### config.mk
export PLATFORM = asap7
export DESIGN_NAME = mpx_cfg_sequencer_flat
export DESIGN_NICKNAME = d
export VERILOG_FILES = /design/src/rtl/mpx_cfg_sequencer_if.sv /design/src/rtl/mpx_cfg_sequencer.sv /design/src/flat_wrapper.sv
export SDC_FILE = /design/constraint.sdc
export NUM_CORES = 1
export LEC_CHECK = 0
export ABC_AREA = 1
export BUFFER_PORTS_ARGS = -buffer_cell BUFx2_ASAP7_75t_R
export CAP_MARGIN = 20
export CORE_ASPECT_RATIO = 0.8
export CORE_UTILIZATION = 31
export CORNER = BC
export CTS_BUF_LIST = BUFx4_ASAP7_75t_R BUFx8_ASAP7_75t_R
export CTS_CLUSTER_SIZE = 25
export DETAILED_ROUTE_END_ITERATION = 8
export GPL_TIMING_DRIVEN = 0
export PLACE_DENSITY = 0.62
export SLEW_MARGIN = 20
export SYNTH_ARGS = -nofsm -noshare
export SYNTH_HDL_FRONTEND = slang
export SYNTH_SLANG_ARGS = --single-unit
export TNS_END_PERCENT = 50
### constraint.sdc
# times in ps, capacitances in fF
create_clock -name clk -period 270 [get_ports clk]
set_input_delay 27 -clock clk [delete_from_list [all_inputs] [get_ports clk]]
set_output_delay 27 -clock clk [all_outputs]
set_load 1 [all_outputs]
### src/rtl/mpx_cfg_sequencer_if.sv
// -----------------------------------------------------------------------------
// mpx_cfg_sequencer_if
// Bundles the firmware-facing control, table-RAM read port and datapath
// config outputs of mpx_cfg_sequencer.
//   slave  : the sequencer side (drives status, mem_addr/mem_rd, cfg words).
//   master : the surrounding system (drives start/abort/params, mem_rdata).
// Optional: MPX_CFG_CHECKSUM_EN adds the 16-bit cksum status output.
// -----------------------------------------------------------------------------
interface mpx_cfg_sequencer_if #(
   parameter int DATA_WIDTH = 25,
   parameter int ADDR_WIDTH = 8
);
   // control / status
   logic                  start;
   logic                  target;
   logic [ADDR_WIDTH-1:0] base_addr;
   logic [ADDR_WIDTH:0]   count;
   logic                  abort;
   logic                  busy;
   logic                  done;
   logic                  err;
   logic                  mute;
   // table RAM read port (one-cycle read latency)
   logic [ADDR_WIDTH-1:0] mem_addr;
   logic                  mem_rd;
   logic [DATA_WIDTH-1:0] mem_rdata;
   // datapath config outputs
   logic [DATA_WIDTH-1:0] filter_cfg_din;
   logic                  filter_cfg_ce;
   logic [7:0]            dds_cfg;
   logic                  dds_cfg_ce;
`ifdef MPX_CFG_CHECKSUM_EN
   logic [15:0]           cksum;
`endif

   modport slave (
      input  start, target, base_addr, count, abort, mem_rdata,
`ifdef MPX_CFG_CHECKSUM_EN
      output cksum,
`endif
      output busy, done, err, mute, mem_addr, mem_rd,
      output filter_cfg_din, filter_cfg_ce, dds_cfg, dds_cfg_ce
   );

   modport master (
      output start, target, base_addr, count, abort, mem_rdata,
`ifdef MPX_CFG_CHECKSUM_EN
      input  cksum,
`endif
      input  busy, done, err, mute, mem_addr, mem_rd,
      input  filter_cfg_din, filter_cfg_ce, dds_cfg, dds_cfg_ce
   );
endinterface

### src/rtl/mpx_cfg_sequencer.sv
// -----------------------------------------------------------------------------
// mpx_cfg_sequencer
// Streams a contiguous word table from the local coefficient RAM into either
// the L/R pre-emphasis FIR coefficient chain (target 0) or the pilot DDS
// waveform ROM (target 1), one config strobe per word with GAP idle cycles
// between strobes. Holds mute while the FIR taps are being rewritten.
//
// Ports:
//   clk      register/config clock
//   reset_n  asynchronous active-low reset
//   bus      mpx_cfg_sequencer_if.slave:
//              start/target/base_addr/count/abort  -> load request / cancel
//              busy/done/err/mute                  <- status (registered)
//              mem_addr/mem_rd/mem_rdata           <-> table RAM read port
//              filter_cfg_din/_ce, dds_cfg/_ce     <- config words + strobes
//
// Optional macro MPX_CFG_CHECKSUM_EN: adds bus.cksum, the wrapping 16-bit
// sum of mem_rdata[15:0] over the words strobed by the last load.
// -----------------------------------------------------------------------------
module mpx_cfg_sequencer #(
   parameter int DATA_WIDTH = 25,
   parameter int ADDR_WIDTH = 8,
   parameter int GAP        = 2
) (
   input  logic                clk,
   input  logic                reset_n,
   mpx_cfg_sequencer_if.slave  bus
);

   // PACE counter only ever holds GAP-1 down to 0
   localparam int GW = (GAP > 1) ? $clog2(GAP) : 1;

   typedef enum logic [2:0] {
      S_IDLE, S_READ, S_LATCH, S_STROBE, S_PACE, S_DONE
   } state_t;

   state_t                state_q;
   logic                  tgt_q;
   logic [ADDR_WIDTH-1:0] base_q;
   logic [ADDR_WIDTH:0]   words_q;
   logic [ADDR_WIDTH:0]   idx_q;
   logic [GW-1:0]         pace_q;
   logic                  busy_q, done_q, err_q, mute_q;
   logic                  rd_q;
   logic [ADDR_WIDTH-1:0] addr_q;
   logic [DATA_WIDTH-1:0] fdin_q;
   logic                  fce_q;
   logic [7:0]            dds_q;
   logic                  dce_q;
`ifdef MPX_CFG_CHECKSUM_EN
   logic [15:0]           cksum_q;
`endif

   logic [ADDR_WIDTH:0]   idx_d;
   logic                  last_d;
   logic [ADDR_WIDTH-1:0] addr_next_d;   // address of word idx+1 (GAP = 0 path)
   logic [ADDR_WIDTH-1:0] addr_cur_d;    // address of word idx (after PACE)

   always_comb begin
      idx_d       = idx_q + 1'b1;
      last_d      = (idx_d == words_q);
      addr_next_d = base_q + idx_d[ADDR_WIDTH-1:0];
      addr_cur_d  = base_q + idx_q[ADDR_WIDTH-1:0];
   end

   always_ff @(posedge clk or negedge reset_n) begin
      if (!reset_n) begin
         state_q <= S_IDLE;
         tgt_q   <= 1'b0;
         base_q  <= '0;
         words_q <= '0;
         idx_q   <= '0;
         pace_q  <= '0;
         busy_q  <= 1'b0;
         done_q  <= 1'b0;
         err_q   <= 1'b0;
         mute_q  <= 1'b0;
         rd_q    <= 1'b0;
         addr_q  <= '0;
         fdin_q  <= '0;
         fce_q   <= 1'b0;
         dds_q   <= '0;
         dce_q   <= 1'b0;
`ifdef MPX_CFG_CHECKSUM_EN
         cksum_q <= '0;
`endif
      end else begin
         // single-cycle pulses default low
         done_q <= 1'b0;
         err_q  <= 1'b0;
         rd_q   <= 1'b0;
         fce_q  <= 1'b0;
         dce_q  <= 1'b0;
         case (state_q)
            S_IDLE, S_DONE: begin
               state_q <= S_IDLE;
               // abort is irrelevant here; only start is looked at
               if (bus.start) begin
                  if (bus.count != '0) begin
                     tgt_q   <= bus.target;
                     base_q  <= bus.base_addr;
                     words_q <= bus.count;
                     idx_q   <= '0;
                     busy_q  <= 1'b1;
                     mute_q  <= ~bus.target;
                     rd_q    <= 1'b1;
                     addr_q  <= bus.base_addr;
                     state_q <= S_READ;
`ifdef MPX_CFG_CHECKSUM_EN
                     cksum_q <= '0;
`endif
                  end else begin
                     err_q <= 1'b1;
                  end
               end
            end
            default: begin
               if (bus.abort) begin
                  // abort beats every transition, including the final STROBE
                  state_q <= S_IDLE;
                  busy_q  <= 1'b0;
                  mute_q  <= 1'b0;
                  err_q   <= 1'b1;
               end else begin
                  if (bus.start) err_q <= 1'b1;   // start while busy is refused
                  case (state_q)
                     S_READ: state_q <= S_LATCH;
                     S_LATCH: begin
                        if (tgt_q) begin
                           dds_q <= bus.mem_rdata[7:0];
                           dce_q <= 1'b1;
                        end else begin
                           fdin_q <= bus.mem_rdata;
                           fce_q  <= 1'b1;
                        end
`ifdef MPX_CFG_CHECKSUM_EN
                        cksum_q <= cksum_q + bus.mem_rdata[15:0];
`endif
                        state_q <= S_STROBE;
                     end
                     S_STROBE: begin
                        idx_q <= idx_d;
                        if (last_d) begin
                           done_q  <= 1'b1;
                           busy_q  <= 1'b0;
                           mute_q  <= 1'b0;
                           state_q <= S_DONE;
                        end else if (GAP > 0) begin
                           pace_q  <= GW'(GAP - 1);
                           state_q <= S_PACE;
                        end else begin
                           rd_q    <= 1'b1;
                           addr_q  <= addr_next_d;
                           state_q <= S_READ;
                        end
                     end
                     S_PACE: begin
                        if (pace_q == '0) begin
                           rd_q    <= 1'b1;
                           addr_q  <= addr_cur_d;
                           state_q <= S_READ;
                        end else begin
                           pace_q <= pace_q - GW'(1);
                        end
                     end
                     default: state_q <= S_IDLE;
                  endcase
               end
            end
         endcase
      end
   end

   assign bus.busy           = busy_q;
   assign bus.done           = done_q;
   assign bus.err            = err_q;
   assign bus.mute           = mute_q;
   assign bus.mem_rd         = rd_q;
   assign bus.mem_addr       = addr_q;
   assign bus.filter_cfg_din = fdin_q;
   assign bus.filter_cfg_ce  = fce_q;
   assign bus.dds_cfg        = dds_q;
   assign bus.dds_cfg_ce     = dce_q;
`ifdef MPX_CFG_CHECKSUM_EN
   assign bus.cksum          = cksum_q;
`endif

endmodule

### src/flat_wrapper.sv
// flat-port wrapper written by rule: the top's interface ports become plain ports
module mpx_cfg_sequencer_flat 
#(
   parameter int DATA_WIDTH = 25,
   parameter int ADDR_WIDTH = 8,
   parameter int GAP        = 2
)
  (clk, reset_n, bus_start, bus_target, bus_base_addr, bus_count, bus_abort, bus_mem_rdata, bus_busy, bus_done, bus_err, bus_mute, bus_mem_addr, bus_mem_rd, bus_filter_cfg_din, bus_filter_cfg_ce, bus_dds_cfg, bus_dds_cfg_ce);
  mpx_cfg_sequencer_if #(.DATA_WIDTH(DATA_WIDTH), .ADDR_WIDTH(ADDR_WIDTH)) bus_i ();
  input  logic clk;
  input  logic reset_n;
  input wire logic [$bits(bus_i.start)-1:0] bus_start;
  input wire logic [$bits(bus_i.target)-1:0] bus_target;
  input wire logic [$bits(bus_i.base_addr)-1:0] bus_base_addr;
  input wire logic [$bits(bus_i.count)-1:0] bus_count;
  input wire logic [$bits(bus_i.abort)-1:0] bus_abort;
  input wire logic [$bits(bus_i.mem_rdata)-1:0] bus_mem_rdata;
  output wire logic [$bits(bus_i.busy)-1:0] bus_busy;
  output wire logic [$bits(bus_i.done)-1:0] bus_done;
  output wire logic [$bits(bus_i.err)-1:0] bus_err;
  output wire logic [$bits(bus_i.mute)-1:0] bus_mute;
  output wire logic [$bits(bus_i.mem_addr)-1:0] bus_mem_addr;
  output wire logic [$bits(bus_i.mem_rd)-1:0] bus_mem_rd;
  output wire logic [$bits(bus_i.filter_cfg_din)-1:0] bus_filter_cfg_din;
  output wire logic [$bits(bus_i.filter_cfg_ce)-1:0] bus_filter_cfg_ce;
  output wire logic [$bits(bus_i.dds_cfg)-1:0] bus_dds_cfg;
  output wire logic [$bits(bus_i.dds_cfg_ce)-1:0] bus_dds_cfg_ce;
  assign bus_i.start = bus_start;
  assign bus_i.target = bus_target;
  assign bus_i.base_addr = bus_base_addr;
  assign bus_i.count = bus_count;
  assign bus_i.abort = bus_abort;
  assign bus_i.mem_rdata = bus_mem_rdata;
  assign bus_busy = bus_i.busy;
  assign bus_done = bus_i.done;
  assign bus_err = bus_i.err;
  assign bus_mute = bus_i.mute;
  assign bus_mem_addr = bus_i.mem_addr;
  assign bus_mem_rd = bus_i.mem_rd;
  assign bus_filter_cfg_din = bus_i.filter_cfg_din;
  assign bus_filter_cfg_ce = bus_i.filter_cfg_ce;
  assign bus_dds_cfg = bus_i.dds_cfg;
  assign bus_dds_cfg_ce = bus_i.dds_cfg_ce;
  mpx_cfg_sequencer #(.DATA_WIDTH(DATA_WIDTH), .ADDR_WIDTH(ADDR_WIDTH), .GAP(GAP)) u_core (.clk(clk), .reset_n(reset_n), .bus(bus_i));
endmodule
Word level (Yosys, flattened, before mapping)
Cells that the tools add are included.

storage, ports and cells
  register bits = 79
  input bits = 47
  output and inout port bits = 48
  logic and storage cells = 103

operators by class
  $add $sub $neg = 3
  equality and inequality tests = 12
  muxes and demuxes = 53
  bitwise operators = 4
  reduce and logical (&&, ||, !) cells = 15

operators by type and width
  cell                                                   count
  two-way mux 8 bit                                      6
  two-way mux 9 bit                                      5
  two-way mux 1 bit                                      36
  AND reduction 4 bit                                    5
  two-way mux 3 bit                                      4
  one-hot mux 3 bit (4 select lines)                     1
  adder 9 x 1 -> 9 bit, second input constant            1
  equality test 9 bit                                    1
  nonzero test 9 bit                                     1
  adder 8 bit                                            1
  equality test 3 x 2 -> 1 bit, second input constant    2
  equality test 3 bit, second input constant             2
  inequality test 2 bit, second input constant           3
  nonzero test 2 bit                                     3
  nonzero test 3 bit                                     2
  AND reduction 5 bit                                    1
  inequality test 2 x 1 -> 1 bit, second input constant  2
  inequality test 4 bit, second input constant           1
  inverter 1 bit                                         4
  equality test 3 x 1 -> 1 bit, second input constant    1
  logical NOT 3 bit                                      1
  AND reduction 3 bit                                    1
  one-hot mux 1 bit (2 select lines)                     1
  OR reduction 2 bit                                     1
  subtractor 1 bit, second input constant                1

Depth between registers and ports, before layout
Gate-level depths: netlist of the first run.

  depth after elaboration = 6
  depth in mapped cells = 15
  depth with buffers taken out = 14

Worst setup path before layout of the first run
Ideal clock, no wire load.

  path kind = register to register
  start = reg u_core.idx_q[0]
  end = reg u_core.addr_q[7], in the netlist u_core.bus.mem_addr[7]
  data arrival time = 250.0 ps
  required time = 254.7 ps
  slack = 4.7 ps
  stages on the path, launching flop included = 16
  buffers on the path = 1
  cells stage by stage = DFFASRHQNx1 > BUFx6f > INVx1 > NAND2x1 > OA21x2 > OAI22x1 > FAx1 > INVx1 > FAx1 > INVx1 > OA21x2 > OA22x2 > AOI21x1 > OA21x2 > OAI21x1 > OAI21x1

between the ends
  longest elaborated chain between the ends = 5

ends and longest elaborated chain
  element                   RTL line                  text
  start: declaration        mpx_cfg_sequencer.sv:41   logic [ADDR_WIDTH:0] idx_q;
  start signal: assignment  mpx_cfg_sequencer.sv:142  idx_q <= idx_d;
  adder 8 bit               mpx_cfg_sequencer.sv:63   addr_cur_d = base_q + idx_q[ADDR_WIDTH-1:0];
  two-way mux 8 bit         mpx_cfg_sequencer.sv:158  if (pace_q == '0) begin
  two-way mux 8 bit         mpx_cfg_sequencer.sv:126  case (state_q)
  two-way mux 8 bit         mpx_cfg_sequencer.sv:118  if (bus.abort) begin
  two-way mux 8 bit         mpx_cfg_sequencer.sv:94   case (state_q)
  end signal: assignment    mpx_cfg_sequencer.sv:107  addr_q <= bus.base_addr;
  end signal: assignment    mpx_cfg_sequencer.sv:153  addr_q <= addr_next_d;
  end signal: assignment    mpx_cfg_sequencer.sv:160  addr_q <= addr_cur_d;
  end: declaration          mpx_cfg_sequencer.sv:45   logic [ADDR_WIDTH-1:0] addr_q;

No other way between the ends. The select of a mux whose other input is x is not followed.
A chain may end at the register's enable or synchronous reset.

Final worst setup path of the first run
Same ends and word-level chain as after synthesis.

==> impl_results.md, run 1 <==
* Design Area, Final at 82.3 um^2
* Worst Max-Slew Pin Slew at 71.9 ps
* Antenna Nets Post-Route at 0
* GPL Wtd Cong at 0.532
* Worst reg2reg path depth at 14
* Number of fill cells at 956
* Startpoint types: flop
* R2R Path Start: u_core.idx_q[0]
* DRT Pass-1 Iters at 4
* Commonest register cell after synthesis: DFFASRHQNx1
* I/O pin count at 95
* Ys async rst share at 100%
* Vias at 4675
* Multi-input logic area at 26.5 um^2
* Final setup margin at 12.7 ps
* Cells after synthesis at 437
* Final Hold Fails at 0
* Detailed-route wire length per cell at 1.69 um
* CTS Sinks at 79
* Max-slew violations at 0
* Initial Util at 31.7%
* Setup Viol. Count Final at 0
* Core Area at 195 um^2
* CTS Buffer Depth at 2
* Register area at 29.9 um^2
* DRC viols at 0
* First-pass GRT wire length at 2210 um
* Post-Place Worst Slack at -7.94 ps
* Reg2reg end: u_core.bus.mem_addr[7]
* Gr ovfl total at 0
* Initial DRC Count at 60
* Area of the die at 260 um^2
* Placed Cells at 702
* Critical Path Start: u_core.idx_q[0]
* Placed cell area at 75.3 um^2
* CTS Buf Count at 9
* Number of synthesized register bits at 79
* Root Driver: BUFx4
* Fin nets at 747
* Endpoint class of the critical path: flop
* WL final at 1340 um
* Clk_skew at 3.12 ps
* Final period util at 95.3%
* Slew headroom at 77.5%
* Die X at 17.8 um
* Critical Path Sink: u_core.bus.mem_addr[7]
* CP arrival at 292 ps
* Worst-Skew Late Latency at 49 ps
* Htree depth at 3
* Worst vdd ir at 8.26 mV
* Pwr dens at 26000 nW/um^2
* Max_cap viols at 0
* Commonest non-fill, non-tap cells in the layout: BUFx2 (174), INVx1 (85), DFFASRHQNx1 (79), TIEHIx1 (79), AO21x1 (63)
* R2r setup slk at 13 ps
* Core Rows at 46
* Dpl hpwl at 1010 um
* Syn Std Cell Area at 61.8 um^2
* Vert. Die Dim at 14.6 um
* CTS tree: done
* RSZ-0062 raised after global routing: false
* Post-synthesis sequential area ratio at 48.4%
* Worst hold slack at 3.04 ps
* Cell variety after synth at 31
* Non-filler cells, final at 793
* Clock transition at path regs at 19 ps
* Vias in the first global route at 4567
* Max Freq at 3890 MHz
* Critical path class: reg2reg
* Min-delay worst type: in2reg
* YS warnings at 1
* GRT Util Overall at 6.48%
* Crit path max fanout at 2
* Area Overhead vs Synth at 33.1%
* ANT cells at 0
* Final min period at 257 ps
* Synth Area per Inst at 0.141 um^2
* Commonest non-fill, non-tap cell in the layout: BUFx2
* Largest net degree at the start of global routing at 32
* Layout cell share with drive strength beyond 1 at 35.5%
* Leak at 39.3 nW
* Outcome: complete, no violations
* Worst Path Required at 305 ps
* I/O Buffers at 93
* Vias per cell at 5.90
==> Yosys cell counts, types with 5 or more instances <==
cell          n  area, um^2
XOR2x2       10        1.60
AO32x1       13        1.52
NOR2x1       59        5.16
AND2x2       19        1.66
BUFx2        11       0.802
NAND3x1       9        1.44
AND3x1        9       0.787
DFFASRHQNx1  79        29.9
AO21x1       63        5.51
NAND2x1      13        1.14
BUFx3         5       0.437
INVx1        85        3.72
OAI21x1      14        1.63
AOI21x1      14        1.63
==> worst max-delay path: stages, from the launching register on <==
cell and delay [ps]:
DFFASRHQNx1 45, INVx1 11, NAND2x1 13, OA21x2 18, OAI22x1 10, FAx1 18
INVx1 12, FAx1 21, INVx1 13, OA21x2 19, OA22x2 20, AOI21x1 9
OA21x2 17, OAI21x1 8, OAI21x1 7
==> per-layer routing <==
metal / wire (um) / global-route usage (%) / vias to the layer above
M1: - / - / 1809
M2: 572 / 15.7 / 2574
M3: 611 / 11.9 / 253
M4: 128 / 2.69 / 39
M5: 32 / 1.55 / 0
M6: 0 / 0 / 0
M7: 0 / 0 / -
==> worst min path at each step <==
stage / start / endpoint / slack [ps] / cells past startpoint
final: bus_count[4] / u_core.words_q[4] / 3 / 3
after global routing: bus_start / u_core.base_q[1] / 0.01 / 2
after CTS: bus_mem_rdata[5] / u_core.bus.dds_cfg[5] / 0.09 / 3
after detailed placement: u_core.bus.mem_addr[7] / u_core.bus.mem_addr[7] / 38 / 1
after global placement: u_core.bus.mute / u_core.bus.mute / 38 / 1
after floorplan: reset_n / u_core.base_q[0] / 10 / 0
==> per-stage QoR <==
stage / utilization, % / total power [mW] / setup TNS, ps
floorplan: - / 1.60 / 0
global placement: 38.3 / 1.85 / -4.31
detailed placement: 38.6 / 1.87 / -7.94
CTS: 41.8 / 2.15 / 0
global route: 42.2 / 2.23 / 0
finish: 42.2 / 2.14 / 0
==> power by group <==
group	switching [mW]	total [mW]	leakage, nW	internal, mW
combinational	0.491	1.04	29.2	0.548
sequential	0.150	0.836	8.97	0.686
clock	0.169	0.264	1.09	0.0950
==> layout make-up <==
| class | count | share of cell area [%] |
|---|---|---|
| plain buffers | 17 | 1.68 |
| flip-flops and latches | 79 | 36.4 |
| clock inverters | 7 | 0.691 |
| tie cells | 79 | 4.20 |
| inverters | 86 | 4.61 |
| clock buffers | 9 | 1.12 |
| well taps | 92 | 3.26 |
| multi-input cells | 253 | 32.2 |
| repair buffers | 171 | 15.9 |
==> kinds of logic after synthesis <==
kind of cell,synth area share (%)
fa+ha+maj,1.32
buf+inv,8.61
xor+xnor,3.66
compound gates,18.6
other cells,0.0708
flops,48.4
simple gates,19.3
==> repair_timing <==
item	4_1_cts	5_1_grt
hold buffers	62	8
setup endpoints to repair	1	2
gates resized for setup	0	0
pin swaps	3	4
hold endpoints to repair	66	9
setup buffers	3	3
==> flip-flops by register name, summed over array words and instances (netlist names) <==
| register | count |
|---|---|
| u_core.bus.dds_cfg | 8 |
| u_core.bus.err | 1 |
| u_core.pace_q | 1 |
| u_core.bus.mem_rd | 1 |
| u_core.idx_q | 9 |
| u_core.bus.dds_cfg_ce | 1 |
| u_core.bus.filter_cfg_din | 25 |
| u_core.bus.busy | 1 |
| u_core.bus.mute | 1 |
| u_core.state_q | 3 |
| u_core.bus.filter_cfg_ce | 1 |
| u_core.bus.mem_addr | 8 |
| u_core.bus.done | 1 |
| u_core.words_q | 9 |
| u_core.base_q | 8 |
| u_core.tgt_q | 1 |
Power figures use the tool's default switching activity.
==> run 2: changes to the inputs <==
ABC_AREA = default   (was 1)
==> run 2 against run 1 <==
The flow now finishes with violations (negative setup slack). Largest cell class unchanged. Maximum frequency down 13%. Worst hold slack worse by 2.9 ps. Sequential power up 0.8%.
==> impl_results.md, run 2 <==
* CTS Buffer Depth at 2 (unchanged)
* Placed cell area at 74.8 um^2 (-0.77%)
* Vias per cell at 6.14 (+4.2%)
* Initial DRC Count at 126 (+110%)
* Clock network fraction of total power at 10.5% (-1.8 points)
* Critical Path Sink: u_core.bus.mem_addr[6]
* Commonest non-fill, non-tap cells in the layout: BUFx2 (161), DFFASRHQNx1 (79), TIEHIx1 (79)
* Fin nets at 708 (-5.2%)
* Htree depth at 3 (unchanged)
* GPL Wtd Cong at 0.573 (+7.7%)
* YS warnings at 1 (unchanged)
* Max_cap viols at 0 (unchanged)
* Most frequent cells after synthesis: DFFASRHQNx1 (79), INVx1 (66), AO21x1 (51)
* Dpl hpwl at 1060 um (+4.8%)
* Crit path max fanout at 3 (+1)
* R2r setup slk at -27 ps (-40 ps)
* Area Overhead vs Synth at 31.5%
* Max Freq at 3370 MHz (-13%)
* Clock transition at path regs at 19 ps (about the same)
* Sequential power share at 34.1% (-5.0 points)
* Sw frac at 35.8% (-2.1 points)
* Final setup margin at -26.8 ps (-39.5 ps)
* Largest area contributor in the netlist: DFFASRHQNx1
* Worst hold slack at 0.0942 ps (-2.94 ps)
* Initial Util at 31.4% (-0.27 points)
* Cells after synthesis at 417 (-4.6%)
* Slew headroom at 66.7% (-11 points)
* Die X at 17.7 um (-0.53%)
* Ys async rst share at 100% (unchanged)
* CP arrival at 332 ps (+39 ps)
* Failing checks: negative setup slack
* CTS Sinks at 79 (unchanged)
* Min-delay worst type: in2async
* Worst Path Required at 305 ps (about the same)
* Reg2reg end: u_core.bus.mem_addr[6]
* Share of the synthesized area in the top cell type at 49.0% (+0.59 points)
* Worst Max-Slew Pin Slew at 107 ps (+34.8 ps)
* Endpoint class of the critical path: flop
* Critical path class: reg2reg
* Synth Area per Inst at 0.146 um^2 (+3.5%)
* Root Driver: BUFx4
* Pwr dens at 30800 nW/um^2 (+18%)
* Commonest non-fill, non-tap cell in the layout: BUFx2
* Vias in the first global route at 4212 (-7.8%)
* Max-slew violations at 0 (unchanged)
* Worst vdd ir at 6.74 mV (-18%)
* Detailed-route wire length per cell at 1.83 um (+8.2%)
* Core Area at 194 um^2 (-0.34%)
* DRT Pass-1 Iters at 3 (-1)
* Setup Viol. Count Final at 2 (+2)
* I/O pin count at 95 (unchanged)
* Count leader, synth: DFFASRHQNx1
* Commonest register cell after synthesis: DFFASRHQNx1
* Layout cell share with drive strength beyond 1 at 46.4% (+11 points)
* Antenna Nets Post-Route at 0 (unchanged)
* Critical Path Start: u_core.idx_q[0]
* ANT cells at 0 (unchanged)
* Switch Pwr at 0.883 mW (+9.1%)
* Number of synthesized register bits at 79 (unchanged)
* Clk_skew at 3.12 ps (-0.00174 ps)
* Vias at 4632 (-0.92%)
* R2R Path Start: u_core.idx_q[0]
* Syn Std Cell Area at 61.1 um^2 (-1.2%)
* Design Area, Final at 80.3 um^2 (-2.4%)
* GRT Util Overall at 6.52% (+0.044 points)
* Core Rows at 46 (unchanged)
* Cell variety after synth at 35 (+13%)
* Final Hold Fails at 0 (unchanged)
* First-pass GRT wire length at 2140 um (-3.2%)
* Leak at 40.8 nW (+3.8%)
* CTS Buf Count at 9 (unchanged)
* Gr ovfl total at 0 (unchanged)
* Worst-Skew Late Latency at 49 ps (about the same)
* Top post-synthesis cells by area: DFFASRHQNx1 (49%), AO21x1 (7.3%), AND2x2 (5.9%), INVx1 (4.7%), OA21x2 (4.3%)
* WL final at 1380 um (+2.9%)
* CTS tree: done
* Post-synthesis sequential area ratio at 49.0% (+0.59 points)
* Power Internal at 1.59 mW (+19%)
* Worst reg2reg path depth at 12 (-2)
* Largest register FFs at 25 (unchanged)
* Final min period at 297 ps (+39.5 ps)
* Outcome: finished with violations
* Gate power share at 55.4% (+6.8 points)
* Startpoint types: flop
* Final period util at 110% (+15 points)
* I/O Buffers at 94 (+1.1%)
* Largest net degree at the start of global routing at 32 (unchanged)
* Area of the die at 258 um^2 (-1.1%)
* RSZ-0062 raised after global routing: true
* Vert. Die Dim at 14.6 um (-0.52%)
* DRC viols at 0 (unchanged)
[run 2: layer usage]
metal	vias up	track usage, %	wire length [um]
M1	1747	-	-
M4	74	1.95	110
M7	-	0	0
M3	266	11.8	634
M5	0	2.59	67
M2	2545	15.7	569
M6	0	0	0
[run 2: power groups by stage]
stage	logic (mW)	clock network, mW	registers, mW
2_1_floorplan	1.06	0	0.842
3_3_place_gp	1.31	0	0.858
3_5_place_dp	1.33	0	0.858
4_1_cts	1.36	0.266	0.844
5_1_grt	1.43	0.278	0.853
6_report	1.37	0.259	0.843
[run 2: area by class of cell]
class                   count  area, um^2
well taps                  92        2.68
clock buffers              10        1.02
multi-input cells         249        26.6
repair buffers            152        11.7
flip-flops and latches     79        29.9
clock inverters             6       0.437
plain buffers              19        1.50
fillers                   982         114
inverters                  68        3.05
tie cells                  79        3.46
[run 2: cells by family (layout without fill, tap and decap cells)]
kind of cell	after synthesis	count (layout)	synth area share, %
DFF	79	79	49.0
AOI/OAI and AO/OA	106	106	18.1
buffers and inverters	88	255	7.42
xor gates and xnor gates	24	24	6.30
other	1	79	0.0716
and+or+nand+nor	111	111	16.9
adders and majority gates	8	8	2.20
[run 2: worst min-delay path by stage]
stage / startpoint / end / slack, ps / cells after the start
global route: bus_mem_rdata[21] / u_core.bus.filter_cfg_din[21] / 0.003 / 3
detailed placement: u_core.bus.mem_addr[3] / u_core.bus.mem_addr[3] / 40 / 1
finish: reset_n / u_core.bus.dds_cfg[2] / 0.09 / 2
global placement: u_core.bus.mem_addr[2] / u_core.bus.mem_addr[2] / 39 / 1
floorplan: reset_n / u_core.base_q[0] / 10 / 0
CTS: bus_mem_rdata[12] / u_core.bus.filter_cfg_din[12] / 0.3 / 3
[run 2: critical path, cell delays in order (launching register included)]
cell	delay, ps
DFFASRHQNx1	51
OR2x2	24
MAJx2	20
MAJx2	20
INVx2	6
FAx1	12
INVx1	14
FAx1	23
FAx1	24
XOR2x2	32
XNOR2x2	24
OA211x2	23
AOI21x1	9
[run 2: repair_timing]
item / CTS / global route
hold buffers: 43 / 7
endpoints found under the setup margin: 3 / 3
setup buffers: 3 / 3
endpoints found under the hold margin: 71 / 7
gates resized for setup: 1 / 2
pin swaps: 3 / 5
[run 2: per-stage QoR]
step	TNS, ps	util [%]	cells	total power [mW]	setup slack, ps
after global routing	-62.8	41.3	754	2.56	-33.7
after global placement	-79.2	38.1	681	2.17	-42.2
after floorplan	-52.2	-	495	1.90	-32.7
after CTS	-69.1	40.9	745	2.47	-35.8
after detailed placement	-80.2	38.4	683	2.19	-42.9
final	-48.7	41.3	754	2.47	-26.8
==> run 3: changes to the inputs <==
BUFFER_PORTS_ARGS = -buffer_cell BUFx3_ASAP7_75t_R   (was -buffer_cell BUFx2_ASAP7_75t_R)
==> run 3 against run 2 <==
The flow finishes with violations (negative hold slack, negative setup slack). Combinational power grew 4%. Clock power grew 3%. First-iteration DRC count shrank 5.6%. Global-route usage grew 0.19 points. Critical path type unchanged. Critical path depth is the same. Worst setup slack gained 1.5 ps. Total power grew 2.6%. Clock skew shrank 0.087 ps.
==> impl_results.md, run 3 (synthesized netlist as in run 2, its figures left out) <==
* Outcome: finished with violations
* Failing checks: negative hold slack, negative setup slack
* Core Rows at 46 (unchanged)
* CP Cell Sequence: OR2x2, MAJx2, MAJx2, INVx2, FAx1, INVx1, FAx1, FAx1, XOR2x2, XNOR2x2, OA211x2, AOI21x1
* CTS Buf Count at 9 (unchanged)
* Layout cell share with drive strength beyond 1 at 47.7% (+1.3 points)
* Die X at 17.7 um (unchanged)
* Slew headroom at 68.2% (+1.5 points)
* CTS Buffer Depth at 2 (unchanged)
* ANT cells at 0 (unchanged)
* Gr ovfl total at 0 (unchanged)
* Largest register FFs at 25 (unchanged)
* Clock transition at path regs at 19 ps (about the same)
* DRC viols at 0 (unchanged)
* Critical path class: reg2reg
* Crit path max-delay cell type: DFFASRHQNx1
* Critical path's most frequent cell: FAx1
* Non-filler cells, final at 771 (+2.3%)
* Clk_skew at 3.03 ps (-0.0867 ps)
* Final setup margin at -25.3 ps (+1.46 ps)
* GPL Wtd Cong at 0.575 (+0.31%)
* Worst hold slack at -0.677 ps (-0.771 ps)
* Critical Path Max Stage Delay at 50 ps (about the same)
* Worst Max-Slew Pin Slew at 102 ps (-4.84 ps)
* Commonest non-fill, non-tap cell in the layout: BUFx3
* Leak at 43.4 nW (+6.3%)
* Design Area, Final at 82.8 um^2 (+3.1%)
* Dpl hpwl at 1050 um (-0.74%)
* GRT Util Overall at 6.71% (+0.19 points)
* Placed Cells at 682 (-0.15%)
* Area of the die at 258 um^2 (unchanged)
* Tot Pwr at 2.54 mW (+2.6%)
* Setup TNS at -48.3 ps (+0.365 ps)
* Vias at 4701 (+1.5%)
* WL final at 1400 um (+1.5%)
* Htree depth at 3 (unchanged)
* CTS tree: done
* Root Driver: BUFx4
* Vias per cell at 6.10 (-0.75%)
* RSZ-0062 raised after global routing: true
* Endpoint class of the critical path: flop
* Multi-input logic area at 26.6 um^2 (unchanged)
* Antenna Nets Post-Route at 0 (unchanged)
* Core Area at 194 um^2 (unchanged)
* Final period util at 109% (-0.54 points)
* Final Hold Fails at 2 (+2)
* Worst vdd ir at 8.09 mV (+20%)
* First-pass GRT wire length at 2190 um (+2.2%)
* Vias in the first global route at 4443 (+5.5%)
* Pwr dens at 30600 nW/um^2 (-0.44%)
* Post-layout util at 42.6% (+1.3 points)
* Min-delay worst type: in2async
* Initial Util at 31.4% (unchanged)
* Crit path max fanout at 3 (unchanged)
* Post-Place Worst Slack at -42.9 ps (+0.0159 ps)
* Max_cap viols at 0 (unchanged)
* Max Freq at 3390 MHz (+0.49%)
* Register area at 29.9 um^2 (unchanged)
* Largest net degree at the start of global routing at 42 (+31%)
* CP arrival at 331 ps (about the same)
* Commonest non-fill, non-tap cells in the layout: BUFx3 (99), BUFx2 (87), DFFASRHQNx1 (79), TIEHIx1 (79), INVx1 (65)
* Area Overhead vs Synth at 35.5%
* Fin nets at 726 (+2.5%)
* DRT Pass-1 Iters at 3 (unchanged)
* R2R Path Start: u_core.idx_q[0]
* Worst-Skew Late Latency at 48 ps (about the same)
* Final min period at 295 ps (-1.46 ps)
* CTS Sinks at 79 (unchanged)
* Placed cell area at 75.8 um^2 (+1.4%)
* I/O Buffers at 94 (unchanged)
* Worst Path Required at 305 ps (about the same)
* Initial DRC Count at 119 (-5.6%)
* Vert. Die Dim at 14.6 um (unchanged)
* Number of fill cells at 963 (-1.9%)
* Max-slew violations at 0 (unchanged)
* Setup Viol. Count Final at 2 (unchanged)
* Startpoint types: flop
* I/O pin count at 95 (unchanged)
* Critical Path Start: u_core.idx_q[0]
* Detailed-route wire length per cell at 1.82 um (-0.72%)
-- run 3: worst paths after layout --
path / endpoint / slack (ps) / cells after the start
max in group asynchronous: u_core.idx_q[7] / 196 / 3
hold reg to reg: u_core.bus.mem_addr[6] / 39 / 1
setup reg to reg: u_core.bus.mem_addr[6] / -25 / 12
setup / recovery: u_core.bus.mem_addr[6] / -25 / 12
hold / removal: u_core.bus.dds_cfg[2] / -0.7 / 2
min in group clk: u_core.base_q[7] / 3 / 3
-- run 3: per-layer routing --
layer / wire, um / vias to the layer above / GRT usage, %
M3: 668 / 257 / 12.9
M5: 61 / 0 / 2.37
M6: 0 / 0 / 0
M4: 128 / 72 / 2.80
M7: 0 / - / 0
M2: 544 / 2590 / 14.9
M1: - / 1782 / -
-- run 3: power breakdown --
group / switching (mW) / internal (mW)
registers: 0.128 / 0.714
clock network: 0.161 / 0.107
logic: 0.600 / 0.826
-- run 3: worst max-delay path, delay by kind of cell, from the launching register on --
kind,cells,cell delay (ps)
xor gates and xnor gates,2,56
buffers and inverters,2,20
DFF,1,50
adders and majority gates,5,99
and+or+nand+nor,1,24
AOI/OAI and AO/OA,2,32
-- run 3: final cells by class --
class | count | share of cell area, %
Clock inverter | 5 | 0.493
Tap cell | 92 | 3.24
Multi-Input combinational cell | 249 | 32.1
Inverter | 68 | 3.68
Sequential cell | 79 | 36.2
Clock buffer | 10 | 1.32
Tie cell | 79 | 4.17
Buffer | 19 | 1.81
Timing Repair Buffer | 170 | 17.0
-- run 3: what timing repair did --
item | in CTS | in global routing
pin swaps | 3 | 5
cloned | 0 | 0
hold buffers | 60 | 10
resized for setup | 1 | 2
setup buffers | 3 | 2
endpoints found under the hold margin | 86 | 10
endpoints found under the setup margin | 3 | 3
